==> src/rtl/aes_prng_reseed_ctrl.sv <==
// PRNG reseed scheduler (step-count or software trigger) plus a one-word EDN entropy buffer.
// Latency: the reseed request rises 1 cycle after its trigger, and the PRNG ack follows the EDN ack by 1 cycle.
// Backpressure: the request holds until reseed_req is acked; one buffered word; optional timeout (AES_PRNG_RESEED_TIMEOUT_EN).
module aes_prng_reseed_ctrl #(
    parameter int unsigned EntropyWidth  = 32,
    parameter int unsigned TimeoutCycles = 1024
) (
    input  logic                    clk_i,
    input  logic                    rst_ni,
    input  logic [1:0]              rate_i,
    input  logic                    step_i,
    input  logic                    sw_reseed_i,
    output logic                    reseed_req_o,
    input  logic                    reseed_ack_i,
    input  logic                    prng_ent_req_i,
    output logic                    prng_ent_ack_o,
    output logic [EntropyWidth-1:0] prng_ent_o,
    output logic                    edn_req_o,
    input  logic                    edn_ack_i,
    input  logic [EntropyWidth-1:0] edn_data_i,
    output logic                    busy_o,
    output logic                    timeout_err_o
);

    typedef enum logic {
        IDLE = 1'b0,
        REQ  = 1'b1
    } state_e;

    state_e            state_q, state_d;
    logic [13:0]       step_cnt_q;
    logic [13:0]       step_cnt_inc;
    logic [13:0]       thresh;
    logic              thresh_hit;
    logic [EntropyWidth-1:0] buf_q;
    logic              buf_valid_q;

    always_comb begin
        thresh = 14'd8192;
        case (rate_i)
            2'd0:    thresh = 14'd64;
            2'd1:    thresh = 14'd256;
            default: thresh = 14'd8192;
        endcase
    end

    // Compare against the post-increment count so the request rises right after the triggering step.
    assign step_cnt_inc = (step_i && (step_cnt_q != 14'h3FFF)) ? step_cnt_q + 14'd1 : step_cnt_q;
    assign thresh_hit   = (rate_i != 2'd3) && (step_cnt_inc >= thresh);

    always_ff @(posedge clk_i or negedge rst_ni) begin
        if (!rst_ni) begin
            state_q <= IDLE;
        end else begin
            state_q <= state_d;
        end
    end

    always_comb begin
        state_d = state_q;
        case (state_q)
            IDLE:    if (sw_reseed_i || thresh_hit) state_d = REQ;
            REQ:     if (reseed_ack_i) state_d = IDLE;
            default: state_d = IDLE;
        endcase
    end

    always_ff @(posedge clk_i or negedge rst_ni) begin
        if (!rst_ni) begin
            step_cnt_q <= 14'd0;
        end else if (state_q == IDLE) begin
            step_cnt_q <= step_cnt_inc;
        end else if (reseed_ack_i) begin
            step_cnt_q <= 14'd0;
        end
    end

    assign reseed_req_o = (state_q == REQ);
    assign busy_o       = (state_q == REQ);

    // Capture and delivery are mutually exclusive because both depend on buf_valid_q.
    always_ff @(posedge clk_i or negedge rst_ni) begin
        if (!rst_ni) begin
            buf_q       <= '0;
            buf_valid_q <= 1'b0;
        end else if (!buf_valid_q && edn_ack_i) begin
            buf_q       <= edn_data_i;
            buf_valid_q <= 1'b1;
        end else if (prng_ent_ack_o) begin
            buf_valid_q <= 1'b0;
        end
    end

    // The request is gated by reset so that every output reads 0 while reset is held.
    assign edn_req_o      = prng_ent_req_i & ~buf_valid_q & rst_ni;
    assign prng_ent_ack_o = prng_ent_req_i & buf_valid_q;
    assign prng_ent_o     = buf_q;

`ifdef AES_PRNG_RESEED_TIMEOUT_EN
    localparam logic [15:0] TimeoutLast = 16'(TimeoutCycles - 1);

    logic [15:0] to_cnt_q;
    logic        to_err_q;

    always_ff @(posedge clk_i or negedge rst_ni) begin
        if (!rst_ni) begin
            to_cnt_q <= 16'd0;
            to_err_q <= 1'b0;
        end else if (state_q == REQ) begin
            if (to_cnt_q != 16'hFFFF) to_cnt_q <= to_cnt_q + 16'd1;
            if (to_cnt_q == TimeoutLast) to_err_q <= 1'b1;
        end else begin
            to_cnt_q <= 16'd0;
        end
    end

    assign timeout_err_o = to_err_q;
`else
    logic [15:0] unused_timeout_cycles;
    assign unused_timeout_cycles = 16'(TimeoutCycles);
    assign timeout_err_o         = 1'b0;
`endif

endmodule
==> config.mk <==
export PLATFORM = ihp-sg13g2
export DESIGN_NAME = aes_prng_reseed_ctrl
export DESIGN_NICKNAME = d
export VERILOG_FILES = /design/src/rtl/aes_prng_reseed_ctrl.sv
export SDC_FILE = /design/constraint.sdc
export NUM_CORES = 1
export LEC_CHECK = 0
export BUFFER_PORTS_ARGS = -buffer_cell sg13g2_buf_2
export CAP_MARGIN = 0
export CORE_ASPECT_RATIO = 0.5
export CORE_MARGIN = 20
export CORE_UTILIZATION = 51
export CTS_CLUSTER_SIZE = 4
export DETAILED_ROUTE_END_ITERATION = 12
export HOLD_SLACK_MARGIN = 0.02
export PLACE_DENSITY = 0.81
export SLEW_MARGIN = 20
export SYNTH_ARGS = -nofsm -noshare
export SYNTH_HDL_FRONTEND = slang
export SYNTH_SLANG_ARGS = --single-unit
export TNS_END_PERCENT = 30
==> constraint.sdc <==
create_clock -name clk_i -period 1.7 [get_ports clk_i]
set_clock_uncertainty 0.15 [all_clocks]
set_input_delay 0.34 -clock clk_i [delete_from_list [all_inputs] [get_ports clk_i]]
set_output_delay 0.34 -clock clk_i [all_outputs]
set_load 0.02 [all_outputs]
==> results of run 1 <==
## layout make-up
class / count / area (um2) / share of cell area (%)
multi-input combinational: 120 / 1481 / 30.69
sequential: 48 / 2351 / 48.74
tie: 1 / 7.258 / 0.1504
timing repair buffer: 90 / 800.2 / 16.59
clock buffer: 9 / 130.6 / 2.708
inverter: 10 / 54.43 / 1.128
## Yosys cell counts, drive strengths merged
library cell / n
dfrbpq: 48
mux2: 34
nor3: 11
buf: 10
inv: 10
nand2: 10
nor2: 9
nor4: 8
a21oi: 6
o21ai: 6
nand3: 5
or4: 5
and2: 4
nand4: 4
and4: 3
a21o: 2
a22oi: 2
and3: 2
nand2b: 2
nor2b: 2
or3: 2
a221oi: 1
nand3b: 1
or2: 1
tielo: 1
## cell families after synthesis
| kind of cell | share of synthesized area, % |
|---|---|
| muxes | 15.55 |
| and+or+nand+nor | 17.47 |
| other | 0.1829 |
| DFF | 59.26 |
| AOI/OAI and AO/OA | 4.296 |
| buffers and inverters | 3.247 |
## placed cells by master (no fill, tap or decap), types with 2 or more instances in the layout
cell type and count:
a21oi_1 6, or4_1 5, nand2_1 10, a21o_1 2, nor2_1 9, nor2b_1 2, buf_1 9, nor4_1 7
or3_1 2, inv_1 10, nand2b_1 2, and2_1 4, and4_1 3, nor3_1 10, mux2_1 34, nand4_1 4
o21ai_1 6, dfrbpq_1 48, and3_1 2, nand3_1 5, buf_2 81, a22oi_1 2, buf_4 9
## power by group
part           switching (W)  internal, W
clock network       0.000231     0.000195
logic               0.000265     0.000238
registers          0.0000736      0.00176
## state kept, by name (all words and copies together), names as in the netlist
signal       flops
prng_ent_o      32
busy_o           1
step_cnt_q      14
buf_valid_q      1
## through the flow
| stage | power (W) | hold slack [ns] |
|---|---|---|
| final | 0.002761 | 0.1490 |
| after global routing | 0.002862 | 0.1188 |
| after CTS | 0.002778 | 0.1419 |
| after detailed placement | 0.002359 | 0.1529 |
| after global placement | 0.002341 | 0.1489 |
| after floorplan | 0.002113 | 0.1324 |
## worst max path at each step
| stage | start | endpoint | slack [ns] | cells past startpoint |
|---|---|---|---|---|
| 5_1_grt | step_cnt_q[1] | step_cnt_q[11] | 0.15 | 4 |
| 6_report | step_cnt_q[1] | step_cnt_q[11] | 0.19 | 4 |
| 3_3_place_gp | step_i | step_cnt_q[11] | 0.30 | 5 |
| 3_5_place_dp | step_cnt_q[1] | step_cnt_q[11] | 0.22 | 4 |
| 4_1_cts | step_cnt_q[1] | step_cnt_q[11] | 0.22 | 4 |
| 2_1_floorplan | step_cnt_q[1] | step_cnt_q[11] | 0.40 | 4 |
## worst max-delay path: stages (launching register included)
cell      delay [ns]
dfrbpq_1        0.25
nand4_1         0.26
nor4_2          0.32
and4_1          0.25
mux2_1          0.16
## layer usage
metal,vias up,share of wire [%],GRT usage (%)
Metal1,895,-,-
Metal2,768,58,17.63
Metal3,51,40,9.430
Metal4,0,2.1,0
Metal5,-,0,0
==> out/results.tsv, run 1 <==
stage	metric	value	unit
outcome	status	finished clean	
sta	setup_viol	0	
hold_path	hp-start	edn_data_i[16]	
power	power.ir.vdd_worst	0.005431	V
sta	tightest_slew	0.2979	ns
logic_synthesis	synth_top_cell_area_share	59.26	%
clocking	max-clock-path-buffers	2	
clocking	clk_pin_slew	0.04	ns
route	vias	1714	
route	drt_wl_total	8.090	mm
global_route	grt_pass1_wl	12.16	mm
die	dieArea	16860	um2
clocking	clock_latency	0.23	ns
final_layout	instances_no_fill	278	
logic_synthesis	syn-cell-area	3968	um2
sta	setup_ws	0.1936	ns
critical_path	worstPathMaxFanout	7	
power	powerDensity	572.3	nW/um2
place	gp_congestion	0.4618	
route	wl_metal3	3.229	mm
route	drtIter0Drc	112	
die	core_area	7049	um2
die	tap_cells	0	
clocking	cts_sinks	48	
critical_path	critPathArrivalTime	1.47	ns
route	drt-pass1-iter-count	4	
hold_path	min_to	prng_ent_o[16]	
logic_synthesis	avgSynthCellArea	21.00	um2
route	wl_per_cell	29.10	um
final_layout	diodes	0	
final_layout	fill_cells	319	
route	wl_metal2	4.690	mm
global_route	grt_usage	6.549	%
critical_path	endpoint_kind	flip-flop	
logic_synthesis	synthTopCellsByArea	dfrbpq_1, mux2_1, nor3_1	
logic_synthesis	ys_ff_latch	48	
clocking	cts_setup_buffers	0	
critical_path	ff2ff_setup_slack	0.19	ns
clocking	root_buffer	buf_4	
clocking	cts_made_buffers	9	
power	p_leak	171.0	nW
sta	fin_crit	1.506	ns
critical_path	crit_required	1.67	ns
sta	fin_crit_sh	88.61	%
die	start_util	56.29	%
die	ioPinCount	78	
place	numPortBuffers	76	
critical_path	cp-start-kind	flip-flop	
run	maxCapViolations	0	
die	chipWidth	164.7	um
final_layout	fin_area	4824	um2
hold_path	hold_path.class	in -> reg	
clocking	hold_buffers	0	
logic_synthesis	yosys.area.top_type	dfrbpq_1	
final_layout	drive_gt1_share	33.09	%
logic_synthesis	synthCells	189	
place	dp_cells	269	
global_route	grt_max_degree	9	
place	post_dp_cell_area	4694	um2
sta	tns	0	ns
critical_path	r2r_cells	4	
sta	fmax	663.8	MHz
critical_path	rr_endpoint	step_cnt_q[11]	
route	metal4_length	170	um
global_route	first_global_vias	1787	
global_route	antenna_found_initial	0	
sta	rsz0062_at_grt	false	
hold_path	hold_depth	2	
route	drc_errors	0	
final_layout	post-route-util	68.44	%
logic_synthesis	synthesis.nets	230	
critical_path	critPathKind	reg -> reg	
logic_synthesis	ys_seq_area_share	59.26	%
clocking	cts_tree	done	
global_route	grt_overflow	0	
sta	hold_violations	0	
critical_path	timing.rr.start	step_cnt_q[1]	
logic_synthesis	yosysUniqueCellTypes	28	
final_layout	syn_to_final_growth	21.58	%
clocking	cts.htree.levels	3	
die	die_h	102.4	um
logic_synthesis	ys_warn_count	1	
place	pre_cts_ws	0.2192	ns
sta	relSlewSlack	88.12	%
route	drtAntennaViolNets	0	
place	dpl.hpwl	6.537	mm
sta	drv_fanout	0	
clocking	cts-resized-gates	0	
route	avgViaCountPerCell	6.165	
final_layout	nets	321	
sta	slew_viol_final	0	
die	rows	15	
No activity file was read; power rests on OpenSTA's default activity.
==> run 2, diff against run 1 <==
- CELL_PAD_IN_SITES_DETAIL_PLACEMENT: not set -> 1
- CELL_PAD_IN_SITES_GLOBAL_PLACEMENT: not set -> 2
- CORE_UTILIZATION: 51 -> 34
- PLACE_DENSITY: 0.81 -> not set
- PLACE_DENSITY_LB_ADDON: not set -> 0.1
==> out/results.tsv, run 2 (synthesis results as in run 1) <==
stage	metric	value	unit	change
outcome	status	finished clean		
final_layout	drive_gt1_share	31.21	%	-1.9 points
place	dpl.hpwl	7.370	mm	+13%
final_layout	instances_no_fill	282		+1.4%
route	vias	1757		+2.5%
power	power.ir.vdd_worst	0.004176	V	-23%
clocking	cts_sinks	48		unchanged
critical_path	ff2ff_setup_slack	0.33	ns	+0.14 ns
power	p_sw_share	20.49	%	-0.14 points
sta	relSlewSlack	87.95	%	-0.17 points
global_route	gr-usage-metal2	12.73	%	-4.9 points
final_layout	nets	325		+1.2%
route	wl_metal2	4.569	mm	-2.6%
sta	fmax	730.9	MHz	+10%
route	drt_wl_total	9.162	mm	+13%
die	start_util	36.31	%	-20 points
final_layout	syn_to_final_growth	24.55	%	
critical_path	worstPathMaxFanout	5		-2
global_route	first_global_vias	1984		+11%
die	ioPinCount	78		unchanged
route	drc_errors	0		unchanged
global_route	grt_overflow	0		unchanged
power	switching_power	0.0006171	W	+8.3%
route	wl_metal3	4.508	mm	+40%
clocking	hold_buffers	0		unchanged
global_route	top_usage_layer	Metal2		
global_route	grt_usage	5.618	%	-0.93 points
clocking	clk_pin_slew	0.03	ns	about the same
final_layout	diodes	0		unchanged
clocking	cts_made_buffers	9		unchanged
power	powerDensity	609.4	nW/um2	+6.5%
route	drt-pass1-iter-count	4		unchanged
sta	tns	0	ns	unchanged
route	drtIter0Drc	88		-21%
global_route	grt_pass1_wl	13.98	mm	+15%
sta	slew_viol_final	0		unchanged
sta	fin_crit_sh	80.48	%	-8.1 points
critical_path	crit_required	1.58	ns	-0.09 ns
die	chipWidth	192.8	um	+17%
critical_path	critPathArrivalTime	1.25	ns	-0.22 ns
clocking	cts.htree.levels	3		unchanged
critical_path	critPathKind	reg -> reg		
die	rows	19		+4
final_layout	largest_reg_flops	32		unchanged
route	wl_per_cell	32.49	um	+12%
clocking	cts_tree	done		
global_route	gr-usage-metal4	0	%	unchanged
die	tap_cells	0		unchanged
global_route	use_metal3	10.00	%	+0.57 points
sta	fin_crit	1.368	ns	-0.1381 ns
route	avgViaCountPerCell	6.230		+1.1%
critical_path	cp-start-kind	flip-flop		
critical_path	crit_path_cell_trace	nand4_1, nor4_1, nor2_1, nor3_1		
global_route	grt_max_degree	9		unchanged
clocking	root_buffer	buf_8		
clocking	clock_latency	0.17	ns	-0.06 ns
place	numPortBuffers	76		unchanged
global_route	antenna_found_initial	0		unchanged
clocking	max-clock-path-buffers	2		unchanged
sta	tightest_slew	0.3022	ns	+0.004284 ns
die	dieArea	22440	um2	+33%
run	maxCapViolations	0		unchanged
critical_path	crit_slowest_cell	nor4_1		
clocking	cts-resized-gates	0		unchanged
power	p_comb_share	17.0	%	-1.2 points
place	dp_cells	273		+1.5%
final_layout	fill_cells	734		+130%
sta	drv_fanout	0		unchanged
power	p_int	0.002395	W	+9.3%
power	p_seq_share	61.0	%	-5.4 points
critical_path	endpoint_kind	flip-flop		
power	p_leak	378.2	nW	+120%
clocking	cts_setup_buffers	0		unchanged
power	clkPwrFrac	21.9	%	+6.5 points
final_layout	final_cell_mix	buf_2, dfrbpq_1, mux2_1, buf_1		
hold_path	hold_path.class	reg -> reg		
critical_path	slowest_delay	0.32	ns	about the same
sta	setup_viol	0		unchanged
route	drtAntennaViolNets	0		unchanged
sta	hold_violations	0		unchanged
die	core_area	10930	um2	+55%
final_layout	final_common_cell	buf_2		
die	die_h	116.4	um	+14%
route	metal4_length	83	um	-51%
place	gp_congestion	0.4853		+5.1%
sta	rsz0062_at_grt	false		
## run 2: cell types whose count changed in the layout (fill, tap and decap cells not counted), sizes merged
cell  previous run  this run
buf             99       103
## run 2: cell type report
cell class / count / area, um2 / share of cell area (%)
timing repair buffer: 94 / 836.4 / 16.92
tie: 1 / 7.258 / 0.1468
multi-input combinational: 120 / 1481 / 29.96
clock buffer: 9 / 212.3 / 4.295
sequential: 48 / 2351 / 47.58
inverter: 10 / 54.43 / 1.101
## run 2: stage by stage
| step | area [um2] | total power, W | worst slack (ns) | hold slack [ns] | util (%) |
|---|---|---|---|---|---|
| after global routing | 4942 | 0.003127 | 0.1770 | 0.1767 | 45.23 |
| after global placement | 4730 | 0.002365 | 0.3500 | 0.1577 | 43.28 |
| after CTS | 4942 | 0.003045 | 0.3235 | 0.1649 | 45.23 |
| after floorplan | 3968 | 0.002113 | 0.4021 | 0.1324 | - |
| final | 4942 | 0.003012 | 0.3318 | 0.1645 | 45.23 |
| after detailed placement | 4730 | 0.002371 | 0.3377 | 0.1572 | 43.28 |
## run 2: path summary, 6_finish.rpt
path                                      from              to  depth (start not counted)
max in group asynchronous               rst_ni   step_cnt_q[9]                          3
worst max register to register   step_cnt_q[7]   step_cnt_q[0]                          4
worst max-delay path             step_cnt_q[7]   step_cnt_q[0]                          4
min in group asynchronous               rst_ni  prng_ent_o[24]                          1
worst min register to register  prng_ent_o[12]  prng_ent_o[12]                          1
worst min-delay path            prng_ent_o[12]  prng_ent_o[12]                          1
## run 2: power by group through the flow
stage / combinational (W) / sequential [W] / clock (W)
final: 0.000513 / 0.00184 / 0.000661
after global routing: 0.000557 / 0.00185 / 0.000716
after CTS: 0.000524 / 0.00184 / 0.000681
after detailed placement: 0.000519 / 0.00185 / 0
after global placement: 0.000520 / 0.00184 / 0
after floorplan: 0.000178 / 0.00193 / 0
## run 2: worst max-delay path, delay by kind of cell (launching register included)
family | cells | cell delay, ns
simple gates | 4 | 0.85
flops | 1 | 0.22
## run 2: per-layer routing
metal,part of all wire [%],vias to the layer above
Metal1,-,906
Metal4,0.91,0
Metal3,49,18
Metal2,50,833
Metal5,0,-
==> run 3, diff against run 2 <==
- ABC_AREA: not set -> 1
- CORE_UTILIZATION: 34 -> 33
- clock period: 1.7 -> 1.4 ns (I/O delays scaled with it)
==> out/results.tsv, run 3 <==
stage	metric	value	unit	change
critical_path	worstPathMaxFanout	3		-2
die	die_h	117.1	um	+0.64%
die	core_area	11070	um2	+1.3%
logic_synthesis	yosys.area.top_type	dfrbpq_1		
global_route	grt_max_degree	9		unchanged
route	drc_errors	0		unchanged
die	rows	19		unchanged
sta	rsz0062_at_grt	true		
final_layout	post-route-util	47.01	%	+1.8 points
sta	fin_crit_sh	108.7	%	+28 points
power	powerDensity	724.3	nW/um2	+19%
die	start_util	35.48	%	-0.83 points
critical_path	ff2ff_setup_slack	-0.12	ns	-0.45 ns
clocking	max-clock-path-buffers	2		unchanged
place	pre_cts_ws	-0.06042	ns	-0.3981 ns
sta	hold_violations	0		unchanged
final_layout	syn_to_final_growth	32.49	%	
route	drt_wl_total	8.958	mm	-2.2%
route	vias	1760		+0.17%
sta	fmax	657.2	MHz	-10%
critical_path	path_buf_inv	2		+2
critical_path	cp-start-kind	flip-flop		
logic_synthesis	synthTopCellsByArea	dfrbpq_1, mux2_1, nand2_1		
sta	setup_viol	2		+2
clocking	root_buffer	buf_8		
logic_synthesis	yosysMostFrequentCell	dfrbpq_1		
logic_synthesis	ys_top_cells_by_count	dfrbpq_1, nand2_1, mux2_1		
global_route	antenna_found_initial	0		unchanged
logic_synthesis	avgSynthCellArea	19.53	um2	-7.0%
global_route	grt_usage	5.440	%	-0.18 points
clocking	clock_latency	0.17	ns	about the same
clocking	cts.htree.levels	3		unchanged
critical_path	endpoint_kind	flip-flop		
critical_path	crit_required	1.31	ns	-0.27 ns
place	numPortBuffers	76		unchanged
final_layout	final_cell_mix	buf_2, buf_1, dfrbpq_1, nand2_1, mux2_1		
hold_path	hold_path.class	in -> reg		
critical_path	slowest_delay	0.19	ns	-0.13 ns
sta	slew_viol_final	0		unchanged
critical_path	crit_top_cell	nand2_1		
critical_path	critPathArrivalTime	1.43	ns	+0.18 ns
final_layout	largest_reg_flops	32		unchanged
outcome	status	complete, but fails checks		
die	tap_cells	0		unchanged
logic_synthesis	synth_top_cell_area_share	59.89	%	+0.63 points
outcome	violations	negative setup slack		
critical_path	critPathKind	reg -> reg		
logic_synthesis	syn-cell-area	3926	um2	-1.1%
global_route	grt_overflow	0		unchanged
final_layout	final_common_cell	buf_2		
sta	tightest_slew	0.2388	ns	-0.06335 ns
logic_synthesis	synth-main-ff-cell	dfrbpq_1		
clocking	cts_made_buffers	9		unchanged
critical_path	crit_path_cell_trace	nand2_2, nor2_2, nor2b_2, nand3_1, nor2_2, buf_1, buf_1, nand2_1, nand2_1, a21o_1, nand2_1, nand2_2, nand2_2, nand2_1		
clocking	clk_pin_slew	0.03	ns	about the same
route	wl_per_cell	26.82	um	-17%
logic_synthesis	yosysUniqueCellTypes	22		-21%
sta	relSlewSlack	90.47	%	+2.5 points
place	dpl.hpwl	7.249	mm	-1.6%
clocking	cts_sinks	48		unchanged
logic_synthesis	ys_warn_count	1		unchanged
final_layout	nets	377		+16%
power	p_leak	368.6	nW	-2.5%
critical_path	crit_slowest_cell	dfrbpq_1		
route	avgViaCountPerCell	5.269		-15%
route	drt-pass1-iter-count	4		unchanged
route	drtIter0Drc	55		-38%
final_layout	drive_gt1_share	32.93	%	+1.7 points
logic_synthesis	synthCells	201		+6.3%
place	gp_congestion	0.5716		+18%
sta	fin_crit	1.522	ns	+0.1534 ns
global_route	grt_pass1_wl	13.48	mm	-3.6%
route	drtAntennaViolNets	0		unchanged
critical_path	crit_family	simple AND/OR/NAND/NOR gates		
power	power.ir.vdd_worst	0.005221	V	+25%
clocking	cts_tree	done		
die	ioPinCount	78		unchanged
logic_synthesis	ys_seq_area_share	59.89	%	+0.63 points
logic_synthesis	ys_ff_latch	48		unchanged
logic_synthesis	synthesis.nets	242		+5.2%
final_layout	diodes	0		unchanged
die	dieArea	22750	um2	+1.4%
die	chipWidth	194.3	um	+0.77%
sta	drv_fanout	0		unchanged
run	maxCapViolations	0		unchanged
global_route	first_global_vias	1960		-1.2%
sta	setup_ws	-0.1216	ns	-0.4534 ns
run 3: cell types whose count changed after synthesis, moves of 4 or more:
cell | previous run | this run
and2_1 | 4 | 0
buf_1 | 9 | 5
inv_1 | 10 | 18
nand2_1 | 10 | 36
nand2_2 | 0 | 5
nor2_2 | 0 | 4
nor3_1 | 10 | 3
nor4_1 | 7 | 0
o21ai_1 | 6 | 18
or4_1 | 5 | 0
run 3: stage by stage:
| step | area (um2) | setup TNS [ns] | instances | total power (W) | hold WS, ns |
|---|---|---|---|---|---|
| finish | 5202 | -0.1597 | 334 | 0.003768 | 0.1138 |
| global route | 5202 | -0.4592 | 334 | 0.003928 | 0.1111 |
| CTS | 5135 | -0.05969 | 328 | 0.003803 | 0.1025 |
| detailed placement | 4921 | -0.06042 | 319 | 0.002981 | 0.1616 |
| global placement | 4921 | -0.03634 | 319 | 0.002969 | 0.1581 |
| floorplan | 3926 | 0 | 201 | 0.002639 | 0.1350 |
run 3: cells by family (layout without fill, tap and decap cells):
logic type                count (synthesis)  in the layout  synth area share (%)
and+or+nand+nor                          70             70                 15.06
DFF                                      48             48                 59.89
muxes                                    32             32                 14.79
buffers and inverters                    26            159                 4.159
AOI/OAI and AO/OA                        22             22                 5.176
xor gates and xnor gates                  2              2                0.7394
other                                     1              1                0.1848
run 3: final timing paths:
kind	from	end	depth (start not counted)
max	step_cnt_q[0]	busy_o	14
min	prng_ent_req_i	buf_valid_q	2
max reg2reg	step_cnt_q[0]	busy_o	14
min reg2reg	prng_ent_o[18]	prng_ent_o[18]	1
max in group asynchronous	rst_ni	prng_ent_o[23]	3
min in group asynchronous	rst_ni	prng_ent_o[9]	1
run 3: timing repair:
item                       4_1_cts  5_1_grt
hold buffers                     0        0
setup buffers                    0        6
resized for setup                1        7
setup endpoints to repair        1        2
pin swaps                        0       11
run 3: layer usage:
metal,GRT usage [%],up-vias,wire length [um]
Metal1,-,967,-
Metal2,12.56,775,4787
Metal3,9.481,18,4110
Metal4,0,0,61
Metal5,0,-,0
run 3: area by class of cell:
class,instances,area [um2]
clock buffer,9,212.3
fill,752,5864
inverter,20,112.5
multi-input combinational,126,1424
sequential,48,2357
tie,1,7.258
timing repair buffer,130,1089
run 3: report_power, final:
group | switching [W] | internal [W]
Combinational | 0.000384 | 0.000322
Sequential | 0.0000842 | 0.00217
Clock | 0.000334 | 0.000472
